This run uses the IHP SG13G2 PDK with a modified .lib file. The gates' delay, capacitance and power values were changed, so the results differ from those of the original IHP SG13G2. The other PDK files (.lef, .gds, wire RC) are unchanged.

==> config.mk <==
export PLATFORM = ihp-sg13g2
export DESIGN_NAME = program_sequencer_stack_flat
export DESIGN_NICKNAME = d
export VERILOG_FILES = /design/src/rtl/program_sequencer_stack_if.sv /design/src/rtl/program_sequencer_stack.sv /design/src/flat_wrapper.sv
export SDC_FILE = /design/constraint.sdc
export NUM_CORES = 1
export LEC_CHECK = 0
export BUFFER_PORTS_ARGS = -buffer_cell sg13g2_buf_2
export CORE_MARGIN = 20
export CORE_UTILIZATION = 52
export DETAILED_ROUTE_END_ITERATION = 10
export GPL_TIMING_DRIVEN = 0
export LIB_FILES = /design/modified/sg13g2_stdcell_typ_1p20V_25C.lib
export PLACE_DENSITY_LB_ADDON = 0.12
export SLEW_MARGIN = 20
export SYNTH_ARGS = -nofsm -noshare
export SYNTH_HDL_FRONTEND = slang
export SYNTH_SLANG_ARGS = --single-unit
==> constraint.sdc <==
create_clock -name clk -period 1.8 [get_ports clk]
set_clock_uncertainty 0.2 [all_clocks]
set_input_delay 0.27 -clock clk [delete_from_list [all_inputs] [get_ports clk]]
set_output_delay 0.27 -clock clk [all_outputs]
set_load 0.1 [all_outputs]
==> src/rtl/program_sequencer_stack_if.sv <==
// Control and status bundle between an instruction decoder and the program sequencer.
// The decoder side drives the jump/call/return requests; the sequencer reports fetch address and stack state.
interface program_sequencer_stack_if #(
  parameter int PC_WIDTH    = 8,
  parameter int JA_WIDTH    = 4,
  parameter int STACK_DEPTH = 4,
  parameter int SP_WIDTH    = $clog2(STACK_DEPTH + 1)
);
  logic                hold;
  logic                jmp;
  logic                jmp_nz;
  logic                dont_jmp;
  logic                call;
  logic                ret;
  logic [JA_WIDTH-1:0] jmp_addr;
  logic [PC_WIDTH-1:0] pm_addr;
  logic [PC_WIDTH-1:0] pc;
  logic [SP_WIDTH-1:0] sp;
  logic                stack_full;
  logic                stack_empty;
  logic                overflow;
  logic                underflow;

  modport master (
    output hold, jmp, jmp_nz, dont_jmp, call, ret, jmp_addr,
    input  pm_addr, pc, sp, stack_full, stack_empty, overflow, underflow
  );

  modport slave (
    input  hold, jmp, jmp_nz, dont_jmp, call, ret, jmp_addr,
    output pm_addr, pc, sp, stack_full, stack_empty, overflow, underflow
  );
endinterface

==> src/rtl/program_sequencer_stack.sv <==
// Program counter sequencer with jump/call/return and a small LIFO return-address stack.
// pm_addr is the combinational next-fetch address; pc registers it every clock.
module program_sequencer_stack #(
  parameter int PC_WIDTH    = 8,
  parameter int JA_WIDTH    = 4,
  parameter int STACK_DEPTH = 4,
  parameter int SP_WIDTH    = $clog2(STACK_DEPTH + 1)
) (
  input logic                      clk,
  input logic                      reset_n,
  program_sequencer_stack_if.slave bus
);

  logic [PC_WIDTH-1:0] pc_reg;
  logic [SP_WIDTH-1:0] sp_reg;
  logic [SP_WIDTH-1:0] sp_next;
  logic                overflow_reg;
  logic                underflow_reg;
  logic [PC_WIDTH-1:0] stack_reg [STACK_DEPTH];

  logic [PC_WIDTH-1:0] pc_inc;
  logic [PC_WIDTH-1:0] target;
  logic [PC_WIDTH-1:0] top_entry;
  logic [PC_WIDTH-1:0] pm_addr_next;
  logic                full;
  logic                empty;
  logic                push;
  logic                pop;
  logic                overflow_set;
  logic                underflow_set;

  assign full   = (sp_reg == SP_WIDTH'(STACK_DEPTH));
  assign empty  = (sp_reg == '0);
  assign pc_inc = pc_reg + PC_WIDTH'(1);
  // Shift rather than concatenate so JA_WIDTH == PC_WIDTH needs no zero-width field.
  assign target = PC_WIDTH'(bus.jmp_addr) << (PC_WIDTH - JA_WIDTH);

  always_comb begin
    top_entry = '0;
    for (int i = 0; i < STACK_DEPTH; i++) begin
      if (sp_reg == SP_WIDTH'(i + 1)) top_entry = stack_reg[i];
    end
  end

  always_comb begin
    pm_addr_next  = pc_inc;
    push          = 1'b0;
    pop           = 1'b0;
    overflow_set  = 1'b0;
    underflow_set = 1'b0;
    if (!reset_n) begin
      pm_addr_next = '0;
    end else if (bus.hold) begin
      pm_addr_next = pc_reg;
    end else if (bus.ret) begin
      if (empty) begin
        underflow_set = 1'b1;
      end else begin
        pm_addr_next = top_entry;
        pop          = 1'b1;
      end
    end else if (bus.call) begin
      // A call on a full stack still jumps; only the return address is lost.
      pm_addr_next = target;
      if (full) overflow_set = 1'b1;
      else      push         = 1'b1;
    end else if (bus.jmp || (bus.jmp_nz && !bus.dont_jmp)) begin
      pm_addr_next = target;
    end
  end

  always_comb begin
    sp_next = sp_reg;
    if (push)     sp_next = sp_reg + SP_WIDTH'(1);
    else if (pop) sp_next = sp_reg - SP_WIDTH'(1);
  end

  always_ff @(posedge clk or negedge reset_n) begin
    if (!reset_n) begin
      pc_reg        <= '0;
      sp_reg        <= '0;
      overflow_reg  <= 1'b0;
      underflow_reg <= 1'b0;
    end else begin
      pc_reg        <= pm_addr_next;
      sp_reg        <= sp_next;
      overflow_reg  <= overflow_reg | overflow_set;
      underflow_reg <= underflow_reg | underflow_set;
    end
  end

  always_ff @(posedge clk or negedge reset_n) begin
    if (!reset_n) begin
      for (int i = 0; i < STACK_DEPTH; i++) stack_reg[i] <= '0;
    end else begin
      for (int i = 0; i < STACK_DEPTH; i++) begin
        if (push && sp_reg == SP_WIDTH'(i)) stack_reg[i] <= pc_inc;
      end
    end
  end

  assign bus.pm_addr     = pm_addr_next;
  assign bus.pc          = pc_reg;
  assign bus.sp          = sp_reg;
  assign bus.stack_full  = full;
  assign bus.stack_empty = empty;
  assign bus.overflow    = overflow_reg;
  assign bus.underflow   = underflow_reg;

endmodule

==> src/flat_wrapper.sv <==
// flat-port wrapper written by rule: the top's interface ports become plain ports
module program_sequencer_stack_flat 
#(
  parameter int PC_WIDTH    = 8,
  parameter int JA_WIDTH    = 4,
  parameter int STACK_DEPTH = 4,
  parameter int SP_WIDTH    = $clog2(STACK_DEPTH + 1)
)
  (clk, reset_n, bus_hold, bus_jmp, bus_jmp_nz, bus_dont_jmp, bus_call, bus_ret, bus_jmp_addr, bus_pm_addr, bus_pc, bus_sp, bus_stack_full, bus_stack_empty, bus_overflow, bus_underflow);
  program_sequencer_stack_if #(.PC_WIDTH(PC_WIDTH), .JA_WIDTH(JA_WIDTH), .STACK_DEPTH(STACK_DEPTH), .SP_WIDTH(SP_WIDTH)) bus_i ();
  input logic clk;
  input logic reset_n;
  input wire logic [$bits(bus_i.hold)-1:0] bus_hold;
  input wire logic [$bits(bus_i.jmp)-1:0] bus_jmp;
  input wire logic [$bits(bus_i.jmp_nz)-1:0] bus_jmp_nz;
  input wire logic [$bits(bus_i.dont_jmp)-1:0] bus_dont_jmp;
  input wire logic [$bits(bus_i.call)-1:0] bus_call;
  input wire logic [$bits(bus_i.ret)-1:0] bus_ret;
  input wire logic [$bits(bus_i.jmp_addr)-1:0] bus_jmp_addr;
  output wire logic [$bits(bus_i.pm_addr)-1:0] bus_pm_addr;
  output wire logic [$bits(bus_i.pc)-1:0] bus_pc;
  output wire logic [$bits(bus_i.sp)-1:0] bus_sp;
  output wire logic [$bits(bus_i.stack_full)-1:0] bus_stack_full;
  output wire logic [$bits(bus_i.stack_empty)-1:0] bus_stack_empty;
  output wire logic [$bits(bus_i.overflow)-1:0] bus_overflow;
  output wire logic [$bits(bus_i.underflow)-1:0] bus_underflow;
  assign bus_i.hold = bus_hold;
  assign bus_i.jmp = bus_jmp;
  assign bus_i.jmp_nz = bus_jmp_nz;
  assign bus_i.dont_jmp = bus_dont_jmp;
  assign bus_i.call = bus_call;
  assign bus_i.ret = bus_ret;
  assign bus_i.jmp_addr = bus_jmp_addr;
  assign bus_pm_addr = bus_i.pm_addr;
  assign bus_pc = bus_i.pc;
  assign bus_sp = bus_i.sp;
  assign bus_stack_full = bus_i.stack_full;
  assign bus_stack_empty = bus_i.stack_empty;
  assign bus_overflow = bus_i.overflow;
  assign bus_underflow = bus_i.underflow;
  program_sequencer_stack #(.PC_WIDTH(PC_WIDTH), .JA_WIDTH(JA_WIDTH), .STACK_DEPTH(STACK_DEPTH), .SP_WIDTH(SP_WIDTH)) u_core (.clk(clk), .reset_n(reset_n), .bus(bus_i));
endmodule
==> ihp-sg13g2_excerpts/config.mk <==
# From ihp-sg13g2/config.mk (excerpt)
# A value set with ?= is a default, which the design's own settings replace.
export DONT_USE_CELLS += \
sg13g2_lgcp_1 \
sg13g2_sighold \
sg13g2_slgcp_1 \
sg13g2_dfrbp_2
export MIN_ROUTING_LAYER    ?= Metal2
export MAX_ROUTING_LAYER    ?= Metal5
==> ihp-sg13g2_excerpts/tech.lef <==
# From ihp-sg13g2/lef/sg13g2_tech.lef (excerpt)
LAYER Metal2
  TYPE ROUTING ;
  DIRECTION VERTICAL ;
  PITCH 0.48 ;
  WIDTH 0.20 ;
END Metal2
LAYER Metal3
  TYPE ROUTING ;
  DIRECTION HORIZONTAL ;
  PITCH 0.42 ;
  WIDTH 0.20 ;
END Metal3
LAYER Metal4
  TYPE ROUTING ;
  DIRECTION VERTICAL ;
  PITCH 0.48 ;
  WIDTH 0.20 ;
END Metal4
LAYER Metal5
  TYPE ROUTING ;
  DIRECTION HORIZONTAL ;
  PITCH 0.42 ;
  WIDTH 0.20 ;
END Metal5
# From ihp-sg13g2/lef/sg13g2_stdcell.lef (excerpt)
SITE CoreSite
  CLASS CORE ;
  SIZE 0.48 BY 3.78 ;
END CoreSite
==> ihp-sg13g2_excerpts/setRC.tcl <==
# From ihp-sg13g2/setRC.tcl (excerpt)
# kohm/um and pF/um, for estimates until the routed wires are extracted.
set_layer_rc -layer Metal2 -resistance 2.53519E-03 -capacitance 1.69121E-04
set_layer_rc -layer Metal3 -resistance 1.54329E-03 -capacitance 1.82832E-04
set_layer_rc -layer Metal4 -resistance 6.31424E-04 -capacitance 1.66454E-04
set_layer_rc -layer Metal5 -resistance 6.84051E-04 -capacitance 8.57431E-05
set_wire_rc -signal -resistance 2.07259E-03 -capacitance 1.73072E-04
set_wire_rc -clock -resistance 2.48603E-03 -capacitance 1.44812E-04
==> ihp-sg13g2_excerpts/modified/cells.lib <==
/* modified .lib: these are not the original PDK's values */
/* An excerpt, not the whole library; the values are the modified ones that the flow read. Cells:
   for some kinds of gate, the type with the most instances after synthesis of the first run. Some
   cells of the worst setup path after synthesis of the first run are included. Some of that path's
   arcs have their delay table, with only the index points near the path's slews and loads. Of an
   arc's conditions, only those that set its delay on the path are kept. The other tables are
   samples, cut to their first index points. Everything else is left out. */
/* /design/modified/sg13g2_stdcell_typ_1p20V_25C.lib (modified) */
library (sg13g2_stdcell_typ_1p20V_25C) {
  delay_model : table_lookup;
  capacitive_load_unit (1,pf);
  leakage_power_unit : "1pW";
  time_unit : "1ns";
  voltage_unit : "1V";
  nom_voltage : 1.2;
  power_lut_template (POWER_7x7ds1) {
    variable_1 : input_transition_time;
    variable_2 : total_output_net_capacitance;
  }
  lu_table_template (TIMING_DELAY_7x7ds1) {
    variable_1 : input_net_transition;
    variable_2 : total_output_net_capacitance;
  }
  power_lut_template (passive_POWER_7x1ds1) {
    variable_1 : input_transition_time;
  }
  cell (sg13g2_a21oi_1) {
    area : 9.072;
    cell_leakage_power : 64.1071;
    pin (Y) {
      direction : "output";
      function : "!((A1*A2)+B1)";
      internal_power () {
        related_pin : "B1";
        rise_power (POWER_7x7ds1) {
          index_1 ("0.0186, 0.0966");
          index_2 ("0.001, 0.0234, 0.039");
          values ( \
            "0.0025355, 0.00304138, 0.00299471", \
            "0.00246829, 0.00276001, 0.00281431" \
          );
        }
      }
    }
    pin (A1) {
      direction : "input";
      capacitance : 0.00322489;
    }
    pin (A2) {
      direction : "input";
      capacitance : 0.00326295;
    }
    pin (B1) {
      direction : "input";
      capacitance : 0.00307977;
    }
  }
  cell (sg13g2_a221oi_1) {
    area : 14.5152;
    pin (Y) {
      direction : "output";
      function : "!((A1*A2)+(B1*B2)+C1)";
      timing () {
        related_pin : "B1";
        timing_sense : negative_unate;
        timing_type : combinational;
        when : "(A1 * !A2 * B2 * !C1)";
        cell_fall (TIMING_DELAY_7x7ds1) {
          index_1 ("0.0966, 0.174, 0.3294, 0.6408");
          index_2 ("0.001, 0.0234");
          values ( \
            "0.0772352, 0.182867", \
            "0.0973099, 0.22022", \
            "0.125271, 0.279726", \
            "0.164035, 0.369101" \
          );
        }
      }
    }
    pin (A1) {
      direction : "input";
      capacitance : 0.00317421;
    }
    pin (A2) {
      direction : "input";
      capacitance : 0.00321264;
    }
    pin (B1) {
      direction : "input";
      capacitance : 0.00312925;
    }
    pin (B2) {
      direction : "input";
      capacitance : 0.00323203;
    }
    pin (C1) {
      direction : "input";
      capacitance : 0.00305581;
    }
  }
  cell (sg13g2_and2_1) {
    area : 9.072;
    cell_leakage_power : 154.123;
    pin (X) {
      direction : "output";
      function : "(A*B)";
      timing () {
        related_pin : "A";
        timing_sense : positive_unate;
        timing_type : combinational;
        cell_rise (TIMING_DELAY_7x7ds1) {
          index_1 ("0.0186, 0.0966");
          index_2 ("0.001, 0.0234");
          values ( \
            "0.0961314, 0.195869", \
            "0.142806, 0.243955" \
          );
        }
      }
    }
    pin (A) {
      direction : "input";
      capacitance : 0.00205947;
    }
    pin (B) {
      direction : "input";
      capacitance : 0.00205426;
    }
  }
  cell (sg13g2_buf_4) {
    area : 14.5152;
    pin (X) {
      direction : "output";
      function : "A";
      timing () {
        related_pin : "A";
        timing_sense : positive_unate;
        timing_type : combinational;
        cell_fall (TIMING_DELAY_7x7ds1) {
          index_1 ("0.174, 0.3294");
          index_2 ("0.001, 0.0936, 0.156");
          values ( \
            "0.178071, 0.274304, 0.325123", \
            "0.228291, 0.331451, 0.382446" \
          );
        }
      }
    }
    pin (A) {
      direction : "input";
      capacitance : 0.00333193;
    }
  }
  cell (sg13g2_buf_8) {
    area : 23.5872;
    cell_leakage_power : 533.371;
    pin (X) {
      direction : "output";
      function : "A";
    }
    pin (A) {
      direction : "input";
      capacitance : 0.0077092;
    }
  }
  cell (sg13g2_dfrbpq_1) {
    area : 48.9888;
    cell_leakage_power : 515.621;
    pin (Q) {
      direction : "output";
      function : "IQ";
      timing () {
        related_pin : "CLK";
        timing_sense : non_unate;
        timing_type : rising_edge;
        cell_fall (TIMING_DELAY_7x7ds1) {
          index_1 ("0.0186, 0.0966, 0.174");
          index_2 ("0.0648, 0.108");
          values ( \
            "0.309885, 0.408347", \
            "0.348862, 0.447168", \
            "0.374816, 0.473119" \
          );
        }
      }
    }
    pin (CLK) {
      direction : "input";
      capacitance : 0.00238192;
      internal_power () {
        rise_power (passive_POWER_7x1ds1) {
          index_1 ("0.0186, 0.0966");
          values ( \
            "0.0112677, 0.0108737" \
          );
        }
      }
    }
    pin (D) {
      direction : "input";
      capacitance : 0.00122087;
    }
    pin (RESET_B) {
      direction : "input";
      capacitance : 0.00437453;
    }
    ff (IQ,IQN) {
      clear : "RESET_B'";
      clocked_on : "CLK";
      next_state : "D";
    }
  }
  cell (sg13g2_inv_1) {
    area : 5.4432;
    cell_leakage_power : 37.8019;
    pin (Y) {
      direction : "output";
      function : "!(A)";
      timing () {
        related_pin : "A";
        timing_sense : negative_unate;
        timing_type : combinational;
        cell_rise (TIMING_DELAY_7x7ds1) {
          index_1 ("0.0186, 0.0966, 0.174");
          index_2 ("0.001, 0.0234");
          values ( \
            "0.0277623, 0.114611", \
            "0.0537751, 0.171962", \
            "0.0667701, 0.217391" \
          );
        }
      }
    }
    pin (A) {
      direction : "input";
      capacitance : 0.00232263;
    }
  }
  cell (sg13g2_mux2_1) {
    area : 18.144;
    cell_leakage_power : 182.291;
    pin (X) {
      direction : "output";
      function : "(!S*A0)+(S*A1)";
      timing () {
        related_pin : "A0";
        timing_sense : positive_unate;
        timing_type : combinational;
        cell_rise (TIMING_DELAY_7x7ds1) {
          index_1 ("0.0186, 0.0966");
          index_2 ("0.001, 0.0234");
          values ( \
            "0.0839835, 0.159055", \
            "0.121735, 0.19716" \
          );
        }
      }
    }
    pin (A0) {
      direction : "input";
      capacitance : 0.00236347;
    }
    pin (A1) {
      direction : "input";
      capacitance : 0.00245192;
    }
    pin (S) {
      direction : "input";
      capacitance : 0.00429276;
    }
  }
  cell (sg13g2_nand2_1) {
    area : 7.2576;
    cell_leakage_power : 48.7474;
    pin (Y) {
      direction : "output";
      function : "!(A*B)";
      timing () {
        related_pin : "B";
        timing_sense : negative_unate;
        timing_type : combinational;
        cell_fall (TIMING_DELAY_7x7ds1) {
          index_1 ("0.6408, 1.263");
          index_2 ("0.001, 0.0234");
          values ( \
            "0.168084, 0.471305", \
            "0.217996, 0.641012" \
          );
        }
      }
    }
    pin (A) {
      direction : "input";
      capacitance : 0.00343426;
    }
    pin (B) {
      direction : "input";
      capacitance : 0.00354396;
    }
  }
  cell (sg13g2_nor2_1) {
    area : 7.2576;
    cell_leakage_power : 80.4358;
    pin (Y) {
      direction : "output";
      function : "!(A+B)";
    }
    pin (A) {
      direction : "input";
      capacitance : 0.0026758;
    }
    pin (B) {
      direction : "input";
      capacitance : 0.00256877;
    }
  }
  cell (sg13g2_nor3_2) {
    area : 16.3296;
    pin (Y) {
      direction : "output";
      function : "!(A+B+C)";
      timing () {
        related_pin : "B";
        timing_sense : negative_unate;
        timing_type : combinational;
        cell_rise (TIMING_DELAY_7x7ds1) {
          index_1 ("0.0186, 0.0966");
          index_2 ("0.0468, 0.078, 0.1296, 0.216");
          values ( \
            "0.40948, 0.6181, 0.962695, 1.53938", \
            "0.453702, 0.663146, 1.00851, 1.58615" \
          );
        }
      }
    }
    pin (A) {
      direction : "input";
      capacitance : 0.00506853;
    }
    pin (B) {
      direction : "input";
      capacitance : 0.00506158;
    }
    pin (C) {
      direction : "input";
      capacitance : 0.00490323;
    }
  }
  cell (sg13g2_o21ai_1) {
    area : 9.072;
    cell_leakage_power : 78.5168;
    pin (Y) {
      direction : "output";
      function : "!((A1+A2)*B1)";
      timing () {
        related_pin : "A1";
        timing_sense : negative_unate;
        timing_type : combinational;
        cell_rise (TIMING_DELAY_7x7ds1) {
          index_1 ("0.0186, 0.0966, 0.174");
          index_2 ("0.0648, 0.108");
          values ( \
            "0.711225, 1.12667", \
            "0.757338, 1.17247", \
            "0.79701, 1.21213" \
          );
        }
      }
      internal_power () {
        related_pin : "B1";
        rise_power (POWER_7x7ds1) {
          index_1 ("0.0186, 0.0966, 0.174");
          index_2 ("0.001, 0.0234, 0.039");
          values ( \
            "0.00181245, 0.00236207, 0.00235391", \
            "0.00164831, 0.00210947, 0.00215118", \
            "0.001807, 0.00195466, 0.00210059" \
          );
        }
      }
    }
    pin (A1) {
      direction : "input";
      capacitance : 0.00316926;
    }
    pin (A2) {
      direction : "input";
      capacitance : 0.00314016;
    }
    pin (B1) {
      direction : "input";
      capacitance : 0.00301705;
    }
  }
  cell (sg13g2_or2_1) {
    area : 9.072;
    cell_leakage_power : 118.342;
    pin (X) {
      direction : "output";
      function : "(A+B)";
      timing () {
        related_pin : "A";
        timing_sense : positive_unate;
        timing_type : combinational;
        cell_rise (TIMING_DELAY_7x7ds1) {
          index_1 ("0.0186, 0.0966, 0.174");
          index_2 ("0.001, 0.0234");
          values ( \
            "0.0958234, 0.20798", \
            "0.159002, 0.272048", \
            "0.199745, 0.314269" \
          );
        }
      }
    }
    pin (A) {
      direction : "input";
      capacitance : 0.00261688;
    }
    pin (B) {
      direction : "input";
      capacitance : 0.00243495;
    }
  }
  cell (sg13g2_xor2_1) {
    area : 14.5152;
    cell_leakage_power : 121.979;
    pin (X) {
      direction : "output";
      function : "(A^B)";
      timing () {
        related_pin : "A";
        timing_sense : non_unate;
        timing_type : combinational;
        cell_rise (TIMING_DELAY_7x7ds1) {
          index_1 ("0.0186, 0.0966");
          index_2 ("0.001, 0.0234, 0.039");
          values ( \
            "0.108056, 0.350827, 0.517101", \
            "0.160705, 0.411731, 0.578546" \
          );
        }
      }
    }
    pin (A) {
      direction : "input";
      capacitance : 0.00654961;
    }
    pin (B) {
      direction : "input";
      capacitance : 0.0058546;
    }
  }
}
(results with the modified .lib)
Word level (Yosys, flattened, before mapping)
Index checks and enable logic that the tools add are counted.

Bits in registers: 45. Latch bits: 0. Bits in writable memories: 0. Bits in read-only memories: 0. Input bits: 12. Output and inout port bits: 23. Word-level logic and storage cells: 56. Memories kept: 0.

Add/subtract/negate cells: 3. Multiply operators: 0. Divide/modulo/power cells: 0. Order comparisons: 0. Eq/ne operators: 4. Shift operators: 0. Muxes and demuxes: 30. Bitwise gates (word level): 2. Reductions and logical operators: 9.

Operator list (number): two-way mux 8 bit (10); two-way mux 1 bit (18); adder 8 x 1 -> 8 bit, second input constant (1); == test 3 x 2 -> 1 bit, second input constant (2); two-way mux 3 bit (2); logical AND 1 bit (5); adder 3 x 1 -> 3 bit, second input constant (1); == test 3 x 1 -> 1 bit, second input constant (1); == test 3 bit, second input constant (1); logical NOT 3 bit (1); subtractor 3 x 1 -> 3 bit, second input constant (1); OR 1 bit (2); nonzero test 2 bit (1); logical NOT 1 bit (1); logical OR 1 bit (1).

Logic depth before layout (Yosys ltp)
Gate-level depths: netlist of the first run.

Depth in word-level cells: 9. Mapped depth: 9. Mapped depth without buffers: 5.

Least setup slack after synthesis of the first run
OpenSTA, ideal clock, no wires.

Path type: register -> register. From: register u_core.sp_reg[2] (netlist: u_core.bus.sp[2]). To: register u_core.pc_reg[6] (netlist: u_core.bus.pc[6]). Arrival: 3389 ps. Slack: -2213 ps. Stages on the path, launching flop included: 7. Buffers on the path: 1. Clock period less this slack: 4013 ps. Cell sequence: dfrbpq_1 -> buf_4 -> nor3_2 -> nand2_1 -> nand2_1 -> a221oi_1 -> o21ai_1.

Elaborated cells on any way between the ends: 13. Classes of those cells: eq/ne: 4; mux: 8; reduce/logical: 1.

RTL lines: start, declared (RTL line program_sequencer_stack.sv:15) `logic [SP_WIDTH-1:0] sp_reg;`; start signal, assigned (RTL line program_sequencer_stack.sv:86) `sp_reg <= sp_next;`; logical NOT 3 bit (RTL line program_sequencer_stack.sv:33) `assign empty = (sp_reg == '0);`; named net bus_stack_empty (RTL line flat_wrapper.sv:24) `output wire logic [$bits(bus_i.stack_empty)-1:0] bus_stack_empty;`; two-way mux 8 bit (RTL line program_sequencer_stack.sv:56) `if (empty) begin`; two-way mux 8 bit (RTL line program_sequencer_stack.sv:55) `end else if (bus.ret) begin`; two-way mux 8 bit (RTL line program_sequencer_stack.sv:53) `end else if (bus.hold) begin`; two-way mux 8 bit (RTL line program_sequencer_stack.sv:51) `if (!reset_n) begin`; named net bus_pm_addr[6] (RTL line flat_wrapper.sv:20) `output wire logic [$bits(bus_i.pm_addr)-1:0] bus_pm_addr;`; end signal, assigned (RTL line program_sequencer_stack.sv:85) `pc_reg <= pm_addr_next;`; end, declared (RTL line program_sequencer_stack.sv:14) `logic [PC_WIDTH-1:0] pc_reg;`.

The timed path passes the listed nets, and every way through them passes these cells. A chain may end at the register's enable or synchronous reset.

Final worst setup path of the first run
From: register u_core.sp_reg[1] (netlist: u_core.bus.sp[1]). To: output bus_pm_addr[4].

Longest elaborated chain between the ends: 9. Elaborated cells on any way between the ends: 13. Classes of those cells: eq/ne: 4; mux: 8; reduce/logical: 1.

RTL lines: == test 3 x 1 -> 1 bit (RTL line program_sequencer_stack.sv:41) `if (sp_reg == SP_WIDTH'(i + 1)) top_entry = stack_reg[i];`; two-way mux 8 bit (4 in series) (RTL line program_sequencer_stack.sv:41); two-way mux 8 bit * (RTL line program_sequencer_stack.sv:56); two-way mux 8 bit * (RTL line program_sequencer_stack.sv:55); two-way mux 8 bit * (RTL line program_sequencer_stack.sv:53); two-way mux 8 bit * (RTL line program_sequencer_stack.sv:51); end, declared (RTL line flat_wrapper.sv:20).

Every way passes the cells marked *; elsewhere a longest branch is shown, timed or not.

Use of the excerpt's cells after synthesis of the first run
Cells by type: dfrbpq_1 (number 45, area of all instances 2204.5 um^2); a21oi_1 (number 35, area of all instances 317.5 um^2); nor2_1 (number 31, area of all instances 225.0 um^2); o21ai_1 (number 29, area of all instances 263.1 um^2); nand2_1 (number 23, area of all instances 166.9 um^2); mux2_1 (number 13, area of all instances 235.9 um^2); inv_1 (number 10, area of all instances 54.4 um^2); buf_8 (number 6, area of all instances 141.5 um^2); a221oi_1 (number 5, area of all instances 72.6 um^2); and2_1 (number 5, area of all instances 45.4 um^2); buf_4 (number 4, area of all instances 58.1 um^2); xor2_1 (number 4, area of all instances 58.1 um^2); nor3_2 (number 2, area of all instances 32.7 um^2); or2_1 (number 1, area of all instances 9.1 um^2); types not in the excerpt (16) (number 55, area of all instances 607.5 um^2); total (number 268, area of all instances 4492.1 um^2).

Cell delays on the worst setup path before layout of the first run
OpenSTA, ideal clock, no wires.

Path type: register -> register. Clock arrival at the launching flip-flop: 0.0000 ns.

Arc by arc: dfrbpq_1 (timing arc CLK to Q, edge in and out rise to fall, slew at the input 0.0000 ns, fanout 2, load 0.1032 pF, arc delay 0.3881 ns, arrival at the output 0.3881 ns); buf_4 (timing arc A to X, edge in and out fall to fall, slew at the input 0.3264 ns, fanout 10, load 0.0286 pF, arc delay 0.2580 ns, arrival at the output 0.6462 ns); nor3_2 (timing arc B to Y, edge in and out fall to rise, slew at the input 0.0697 ns, fanout 7, load 0.1202 pF, arc delay 0.9298 ns, arrival at the output 1.5760 ns); nand2_1 (timing arc B to Y, edge in and out rise to fall, slew at the input 1.1813 ns, fanout 3, load 0.0099 pF, arc delay 0.3732 ns, arrival at the output 1.9491 ns); nand2_1 (timing arc A to Y, edge in and out fall to rise, slew at the input 0.2928 ns, fanout 5, load 0.0161 pF, arc delay 0.2276 ns, arrival at the output 2.1767 ns); a221oi_1 (timing arc B1 to Y, edge in and out rise to fall, slew at the input 0.1828 ns, fanout 1, load 0.0031 pF, arc delay 0.1105 ns, arrival at the output 2.2872 ns); o21ai_1 (timing arc A1 to Y, edge in and out fall to rise, slew at the input 0.0870 ns, fanout 2, load 0.1012 pF, arc delay 1.1016 ns, arrival at the output 3.3888 ns).

Arrival: 3.3888 ns. Data required time: 1.1757 ns. Slack: -2.2130 ns.

(results with the modified .lib)
==> impl_metrics.ini, run 1 <==
[run_status]
status = finished, violations left
violations = negative setup slack

[final_layout]
area_delta_synth_final_pct = 49.11
nets = 429
largest_reg_flops = 32
fill_cells = 273
final_layout_size_suffix_gt1_share_pct = 32.46
n_antenna_cell = 0
area.sequential_sq_um = 2221
multi_input_area_sq_um = 2065

[yosys]
synth_common_cells = dfrbpq_1, a21oi_1, nor2_1, o21ai_1, nand2_1
synthTopCellsByArea = dfrbpq_1, a21oi_1, o21ai_1
synth-simple-area-share_pct = 17.41
syn_inst = 268
synth_compound_area_share_pct = 17.85
ys.flop_type = dfrbpq_1
yosys.area.top_type = dfrbpq_1
yosysMostFrequentCell = dfrbpq_1
synthMuxAreaShare_pct = 5.251
postSynthAreaPerCell_sq_um = 16.76
yosysWarnings = 1
synthDistinctLibCells = 30
synth-xor-area-share_pct = 2.262
synth_seq_area_share_pct = 49.07
synth_seq_cells = 45
syn_area_sq_um = 4492
yosysTopAreaCellShare_pct = 49.07
synth_comb_area_leader = compound AO/OA/AOI/OAI gates
syn_nets = 280

[global_route]
grt_overflow = 0
grt_max_degree = 9
grt_pass1_vias = 2458
grtUsageTotal_pct = 8.590
antenna_found_initial = 0
grt_pass1_wl_mm = 16.75

[pwr]
powerDensity_nw_per_um2 = 574.4
p_total_mw = 3.848
vdd_drop_max_mv = 5.827
p_leak_nw = 130.8

[detailed_routing]
antenna_left = 0
post-route-drc-count = 0
routed_wirelength_mm = 11.60
via_per_inst = 6.263
avgRoutedWirePerCell_um = 27.48
drt_pre_antenna_iters = 4
first_iter_violations = 135
vias = 2643

[clock_network]
clock_path_buffers = 2
insertion_delay_ps = 350
cts-root-buf = buf_4
h-tree-depth = 3
clkSinkCount = 45
numCtsBuffers = 9
tritoncts = done
clk_pin_slew_worst_paths_ps = 60

[critical_path]
cp-end-kind = primary output
critPathLaunchType = register
critical_path_class = reg -> out
cp_max_fo = 4
critical_path_required_ps = 1330
worst_ep_arrival_time_ps = 2040

[floorplan]
rows = 23
nWellTaps = 0
die_h_um = 133.0
core-area_sq_um = 8054
die-width_um = 133.0
initial_utilization_pct = 55.78
pin_count = 35
dieArea_sq_um = 17680

[sta]
finalSetupViolations = 15
slew-limit-headroom_pct = 78.69
rsz0062_at_grt = true
period_minus_slack_ps = 2507
drv_fanout = 0
setup_ws_ps = -707.5
hold_ws_ps = 45.86
clock.fmax_mhz = 398.8
finalCritPeriodShare_pct = 139.3
drv_slew = 0
worst_pin_slew_ps = 534.4
hold_viol_final = 0

[placed_design]
port_buffers = 33
place_hpwl_mm = 7.436
place_congestion = 0.5041

[run]
cap_viol_max_count = 0

[worst_hold_path]
hp-class = in -> reg
path summary, 6_finish.rpt:
kind | from | endpoint | slack (ps) | cells after the start
max in group asynchronous | reset_n | u_core.stack_reg[18] | 400 | 5
min | bus_ret | u_core.bus.sp[2] | 50 | 3
min reg2reg | u_core.bus.overflow | u_core.bus.overflow | 100 | 1
max reg2reg | u_core.bus.sp[1] | u_core.bus.pc[4] | -170 | 7
max | u_core.bus.sp[1] | bus_pm_addr[4] | -710 | 7
min in group asynchronous | reset_n | u_core.stack_reg[0] | 130 | 3
area by class of cell:
class | count | share of cell area, %
Buffer | 14 | 4.875
Clock buffer | 16 | 2.790
Inverter | 10 | 0.8938
Multi-Input combinational cell | 194 | 30.82
Sequential cell | 45 | 33.15
Timing Repair Buffer | 143 | 27.46
per-layer routing:
layer	GRT usage, %	share of wire [%]	vias up	wire [um]
Metal2	22.69	51	1211	5972
Metal3	12.88	41	150	4743
Metal1	-	-	1270	-
Metal4	0.05358	6.9	12	796
Metal5	0	0.72	-	84
logic make-up after synthesis:
family | Yosys count
buffers and inverters | 29
and+or+nand+nor | 92
DFF | 45
AOI/OAI and AO/OA | 82
xor gates and xnor gates | 7
muxes | 13
placed cells by master (no fill, tap or decap), types with 6 or more instances in the layout:
cell type,synthesis,final
a22oi_1,9,9
nand2_1,23,19
buf_2,5,38
nand2b_1,7,7
o21ai_1,29,29
inv_1,10,9
nand3_1,6,6
buf_4,4,11
nor2_2,1,10
buf_1,3,81
nor2_1,31,22
dfrbpq_2,0,9
mux2_1,13,13
dfrbpq_1,45,36
a21oi_2,0,15
a21oi_1,35,20
buf_8,6,29
buf_16,1,12
timing repair:
action / 4_1_cts / 5_1_grt
endpoints found under the setup margin: 54 / 44
endpoints found under the hold margin: 1 / 2
resized for setup: 90 / 27
pin swaps: 23 / 19
hold buffers: 1 / 1
setup buffers: 76 / 42
critical path: stages, from the launching register on:
cell,delay (ps)
dfrbpq_2,230
buf_8,120
nor3_2,290
buf_2,290
nand2b_1,130
and2_1,140
a221oi_1,250
buf_8,250
through the flow:
step	setup TNS [ps]	cells	setup slack [ps]	area, sq um	utilization (%)
finish	-5434	422	-707.5	6699	83.17
global route	-7428	422	-798.1	6699	83.17
CTS	-4904	392	-641.8	6274	77.90
detailed placement	-40130	323	-1108	5147	63.91
global placement	-38940	301	-1104	4988	61.93
floorplan	-27130	268	-1900	4688	-
report_power, final:
part | switching [mW] | internal [mW] | total (mW)
clock | 0.225 | 0.255 | 0.480
combinational | 0.747 | 0.612 | 1.36
sequential | 0.145 | 1.86 | 2.01
total | 1.12 | 2.73 | 3.85
Note: power is estimated with default switching activity, not from simulation.
==> run 2: changes to the inputs <==
Settings changed: ABC_AREA set to 1, BUFFER_PORTS_ARGS -buffer_cell sg13g2_buf_2 to -buffer_cell sg13g2_buf_4, CORE_UTILIZATION 52 to 51, MAX_ROUTING_LAYER set to Metal4.
(results with the modified .lib)
==> impl_metrics.ini, run 2 <==
[detailed_routing]
avgRoutedWirePerCell_um = 26.47
routed_wirelength_mm = 9.741
antenna_left = 0
vias = 2243
first_iter_violations = 125
drt_pre_antenna_iters = 4
post-route-drc-count = 0
via_per_inst = 6.095

[final_layout]
final_layout_size_suffix_gt1_share_pct = 34.51
multi_input_area_sq_um = 1666
final_area_sq_um = 5714
final_cell_mix = buf_1, a21oi_1, dfrbpq_1
n_antenna_cell = 0
area_delta_synth_final_pct = 38.97
finalNonFillerCells = 368
largest_reg_flops = 32
area.sequential_sq_um = 2217
fill_cells = 337
nets = 375
final_common_cell = buf_1

[clock_network]
cts-root-buf = buf_4
clock_path_buffers = 2
ctsHoldBuffers = 1
numCtsBuffers = 9
clk_pin_slew_worst_paths_ps = 70
insertion_delay_ps = 340
clkSinkCount = 45
h-tree-depth = 3
tritoncts = done

[yosys]
ys.flop_type = dfrbpq_1
postSynthAreaPerCell_sq_um = 16.12
synthDistinctLibCells = 26
synth_seq_area_share_pct = 53.63
syn_nets = 267
synthTopCellsByArea = dfrbpq_1, a21oi_1, nor2_1
yosysWarnings = 1
synth_seq_cells = 45
syn_area_sq_um = 4111
yosysMostFrequentCell = a21oi_1
syn_inst = 255
synth_common_cells = a21oi_1, dfrbpq_1, inv_1, nor2_1, a22oi_1
yosysTopAreaCellShare_pct = 53.63
yosys.area.top_type = dfrbpq_1

[sta]
rsz0062_at_grt = true
drv_fanout = 0
hold_ws_ps = -3.163
finalCritPeriodShare_pct = 129.4
clock.fmax_mhz = 429.3
hold_viol_final = 1
setup_ws_ps = -529.3
finalSetupViolations = 13
worst_pin_slew_ps = 325.4
drv_slew = 0
period_minus_slack_ps = 2329
slew-limit-headroom_pct = 87.02

[global_route]
gr-usage-metal4_pct = 0
gr-max-usage-layer = Metal2
grt_util_metal2_pct = 20.76
antenna_found_initial = 0
grt_pass1_wl_mm = 15.20
grt_use_metal3_pct = 12.37
grt_overflow = 0
grtUsageTotal_pct = 11.18
grt_max_degree = 9
grt_pass1_vias = 2344

[critical_path]
reg2reg_from = u_core.bus.sp[0]
startpoint = u_core.bus.pc[0]
critical_path_required_ps = 1330
critical_path_class = reg -> out
cp_max_fo = 3
worst_ep_arrival_time_ps = 1860
critPathLaunchType = register
cp-end-kind = primary output

[placed_design]
placed_cell_area_sq_um = 4815
port_buffers = 32
place_congestion = 0.6434
place_hpwl_mm = 6.453
dp_cells = 303

[floorplan]
die-width_um = 129.8
rows = 23
core-area_sq_um = 7762
nWellTaps = 0
dieArea_sq_um = 16840
pin_count = 35
die_h_um = 129.8
initial_utilization_pct = 52.97

[pwr]
switchingPower_mw = 1.218
p_leak_nw = 148.8
comb_power_share_pct = 34.5
powerDensity_nw_per_um2 = 685.6
power_frac_clock_pct = 11.9
vdd_drop_max_mv = 5.066
power.internal_mw = 2.699
power.share.sequential_pct = 53.6
swShare_pct = 31.08

[run_status]
status = finished, violations left
violations = negative hold slack, negative setup slack

[worst_hold_path]
min_from = bus_hold
hp-class = in -> reg

[run]
cap_viol_max_count = 0
[run 2: cell count changes in the layout (fill, tap and decap cells not counted), sizes merged, moves of 8 or more]
cell	delta
nand2	-9
nor2	+8
a21oi	+17
o21ai	-24
buf	-50
inv	+29
mux2	-13
[run 2: layer usage]
metal	wire length, um	vias up	share of wire (%)
Metal4	283	0	2.9
Metal1	-	1119	-
Metal5	0	-	0
Metal3	4347	63	45
Metal2	5110	1061	52
[run 2: cell type report]
class,count,share of cell area (%)
Multi-Input combinational cell,162,29.15
Sequential cell,45,38.81
Timing Repair Buffer,99,21.82
Inverter,39,4.382
Clock buffer,16,3.271
Buffer,7,2.572
[run 2: power by group through the flow]
stage	Combinational (mW)	Clock (mW)	Sequential [mW]
3_3_place_gp	1.11	0	2.11
3_5_place_dp	1.15	0	2.12
5_1_grt	1.44	0.511	2.13
4_1_cts	1.32	0.471	2.10
2_1_floorplan	0.592	0	2.33
6_report	1.35	0.465	2.10
[run 2: final timing paths]
kind	cells past startpoint	slack, ps	endpoint
max	8	-530	bus_pm_addr[7]
min	4	-3	u_core.bus.pc[5]
max reg2reg	12	-470	u_core.bus.pc[1]
min reg2reg	2	110	u_core.bus.underflow
max in group asynchronous	3	720	u_core.stack_reg[28]
min in group asynchronous	3	130	u_core.stack_reg[5]
[run 2: cells by family after synthesis]
family                 synth area share (%)
AO/OA/AOI/OAI                         20.60
XOR/XNOR                              1.765
buffers and inverters                 8.298
flip-flops                            53.63
AND/OR/NAND/NOR                       15.71
[run 2: what timing repair did]
action	4_1_cts	5_1_grt
pin swaps	20	31
endpoints found under the setup margin	53	41
gates cloned	0	0
endpoints found under the hold margin	5	4
setup buffers	61	20
resized for setup	45	22
[run 2: worst max-delay path: stages (launching register included)]
cell,delay [ps]
dfrbpq_2,210
nand3_1,210
nor3_2,190
buf_2,210
nand4_1,240
a21oi_1,130
inv_2,60
a21oi_2,80
buf_8,180
[run 2: per-stage QoR]
stage / power (mW) / setup TNS, ps / util (%) / hold WS (ps) / setup WS, ps
after global routing: 4.082 / -6064 / 73.61 / -36.38 / -714.9
after global placement: 3.222 / -31780 / 60.54 / 88.56 / -862.9
after CTS: 3.890 / -5359 / 72.65 / -23.21 / -507.2
final: 3.917 / -4512 / 73.61 / -3.163 / -529.3
after detailed placement: 3.266 / -47340 / 62.04 / 94.42 / -1486
after floorplan: 2.920 / -28110 / - / 94.95 / -1635
==> run 3: changes to the inputs <==
Settings changed: ABC_AREA 1 to unset, CORE_MARGIN 20 to 22, CORE_UTILIZATION 51 to 55.
Clock period 1.8 ns to 2.42 ns, I/O delays scaled along.
(results with the modified .lib)
==> impl_metrics.ini, run 3 (synthesized netlist as in run 1, its figures left out) <==
[pwr]
powerDensity_nw_per_um2 = 457.6
power.share.sequential_pct = 53.7
comb_power_share_pct = 33.7
power.internal_mw = 1.984
p_total_mw = 2.774
swShare_pct = 28.48
p_leak_nw = 136.9
switchingPower_mw = 0.7902
vdd_drop_max_mv = 6.508
power_frac_clock_pct = 12.6

[clock_network]
clk_pin_slew_worst_paths_ps = 70
tritoncts = done
h-tree-depth = 3
cts-root-buf = buf_4
clock_path_buffers = 2
insertion_delay_ps = 350
numCtsBuffers = 9
clkSinkCount = 45

[final_layout]
nets = 401
final_common_cell = buf_1
largest_reg_flops = 32
n_antenna_cell = 0
finalNonFillerCells = 393
final_layout_size_suffix_gt1_share_pct = 26.46
fin_util_pct = 77.27
final_cell_mix = buf_1, buf_4, dfrbpq_1
area_delta_synth_final_pct = 34.94

[floorplan]
die-width_um = 134.4
rows = 23
core-area_sq_um = 7845
die_h_um = 134.4
dieArea_sq_um = 18060
pin_count = 35
initial_utilization_pct = 57.26
nWellTaps = 0

[critical_path]
cp_max_fo = 6
r2r_setup_slack_ps = -20
r2r_end = u_core.bus.pc[6]
reg2reg_from = u_core.bus.sp[1]
cp-end-kind = primary output
critical_path_required_ps = 1860
endpoint = bus_pm_addr[6]
critPathLaunchType = register
critical_path_class = reg -> out
rr_worst_depth = 15
startpoint = u_core.bus.sp[1]
worst_ep_arrival_time_ps = 1940

[global_route]
grt_max_degree = 9
grt_overflow = 0
grtUsageTotal_pct = 11.28
grt_pass1_vias = 2399
grt_pass1_wl_mm = 15.88
antenna_found_initial = 0

[detailed_routing]
routed_wirelength_mm = 10.72
wl_metal3_mm = 4.737
vias = 2531
via_per_inst = 6.440
avgRoutedWirePerCell_um = 27.26
dr_wl_metal4_um = 886
antenna_left = 0
drt-metal2-wl_mm = 5.090
first_iter_violations = 204
drt_pre_antenna_iters = 4
post-route-drc-count = 0

[placed_design]
port_buffers = 33
place_congestion = 0.6166
place_hpwl_mm = 7.544
dp_cells = 323

[run_status]
status = finished, violations left
violations = negative setup slack

[sta]
hold_ws_ps = 45.63
worst_pin_slew_ps = 468.7
hold_viol_final = 0
period_minus_slack_ps = 2500
drv_fanout = 0
finalSetupViolations = 6
slew-limit-headroom_pct = 81.31
finalCritPeriodShare_pct = 103.3
setup_ws_ps = -80.01
rsz0062_at_grt = true
drv_slew = 0
clock.fmax_mhz = 400.0

[run]
cap_viol_max_count = 0

[worst_hold_path]
hp-class = in -> async
[run 3: per-stage QoR]
step | TNS [ps] | setup WS, ps | cell area, sq um
after floorplan | -11360 | -1280 | 4614
after global placement | -766.3 | -214.7 | 5093
after detailed placement | -21340 | -911.0 | 5253
after CTS | -276.0 | -100.5 | 5810
after global routing | -1274 | -208.9 | 6062
final | -250.0 | -80.01 | 6062
[run 3: layer usage]
metal | up-vias | track usage [%] | share of wire, %
Metal5 | - | - | 0
Metal3 | 143 | 12.49 | 44
Metal2 | 1179 | 20.39 | 48
Metal1 | 1209 | - | -
Metal4 | 0 | 0.5567 | 8.3
[run 3: power groups by stage]
stage,clock network (mW),registers [mW],logic [mW]
2_1_floorplan,0,1.60,0.459
3_3_place_gp,0,1.49,0.760
3_5_place_dp,0,1.50,0.793
4_1_cts,0.353,1.48,0.869
5_1_grt,0.384,1.50,1.00
6_report,0.349,1.49,0.936
[run 3: final cells by class]
cell class / count / area, sq um
repair buffers: 114 / 1328
fillers: 333 / 1784
flip-flops and latches: 45 / 2217
inverters: 10 / 59.88
clock buffers: 15 / 179.6
multi-input cells: 194 / 2005
plain buffers: 15 / 272.2
[run 3: how the worst min path moves through the flow]
stage / to / slack, ps / from
CTS: u_core.stack_reg[4] / 40 / reset_n
finish: u_core.stack_reg[4] / 50 / reset_n
global placement: u_core.bus.overflow / 80 / u_core.bus.overflow
detailed placement: u_core.bus.overflow / 90 / u_core.bus.overflow
floorplan: u_core.stack_reg[0] / 110 / u_core.stack_reg[0]
global route: u_core.stack_reg[4] / 20 / reset_n
[run 3: worst max-delay path, cell delays in order (launching register included)]
cell and delay, ps:
dfrbpq_2 230, buf_8 130, buf_16 110, buf_1 110
mux2_1 160, nand2_1 90, o21ai_1 120, a221oi_1 140
o21ai_1 250, buf_8 250
[run 3: repair_timing]
item | 4_1_cts | 5_1_grt
setup buffers | 33 | 29
pin swaps | 15 | 23
hold buffers | 0 | 0
setup endpoints to repair | 38 | 12
resized for setup | 42 | 10
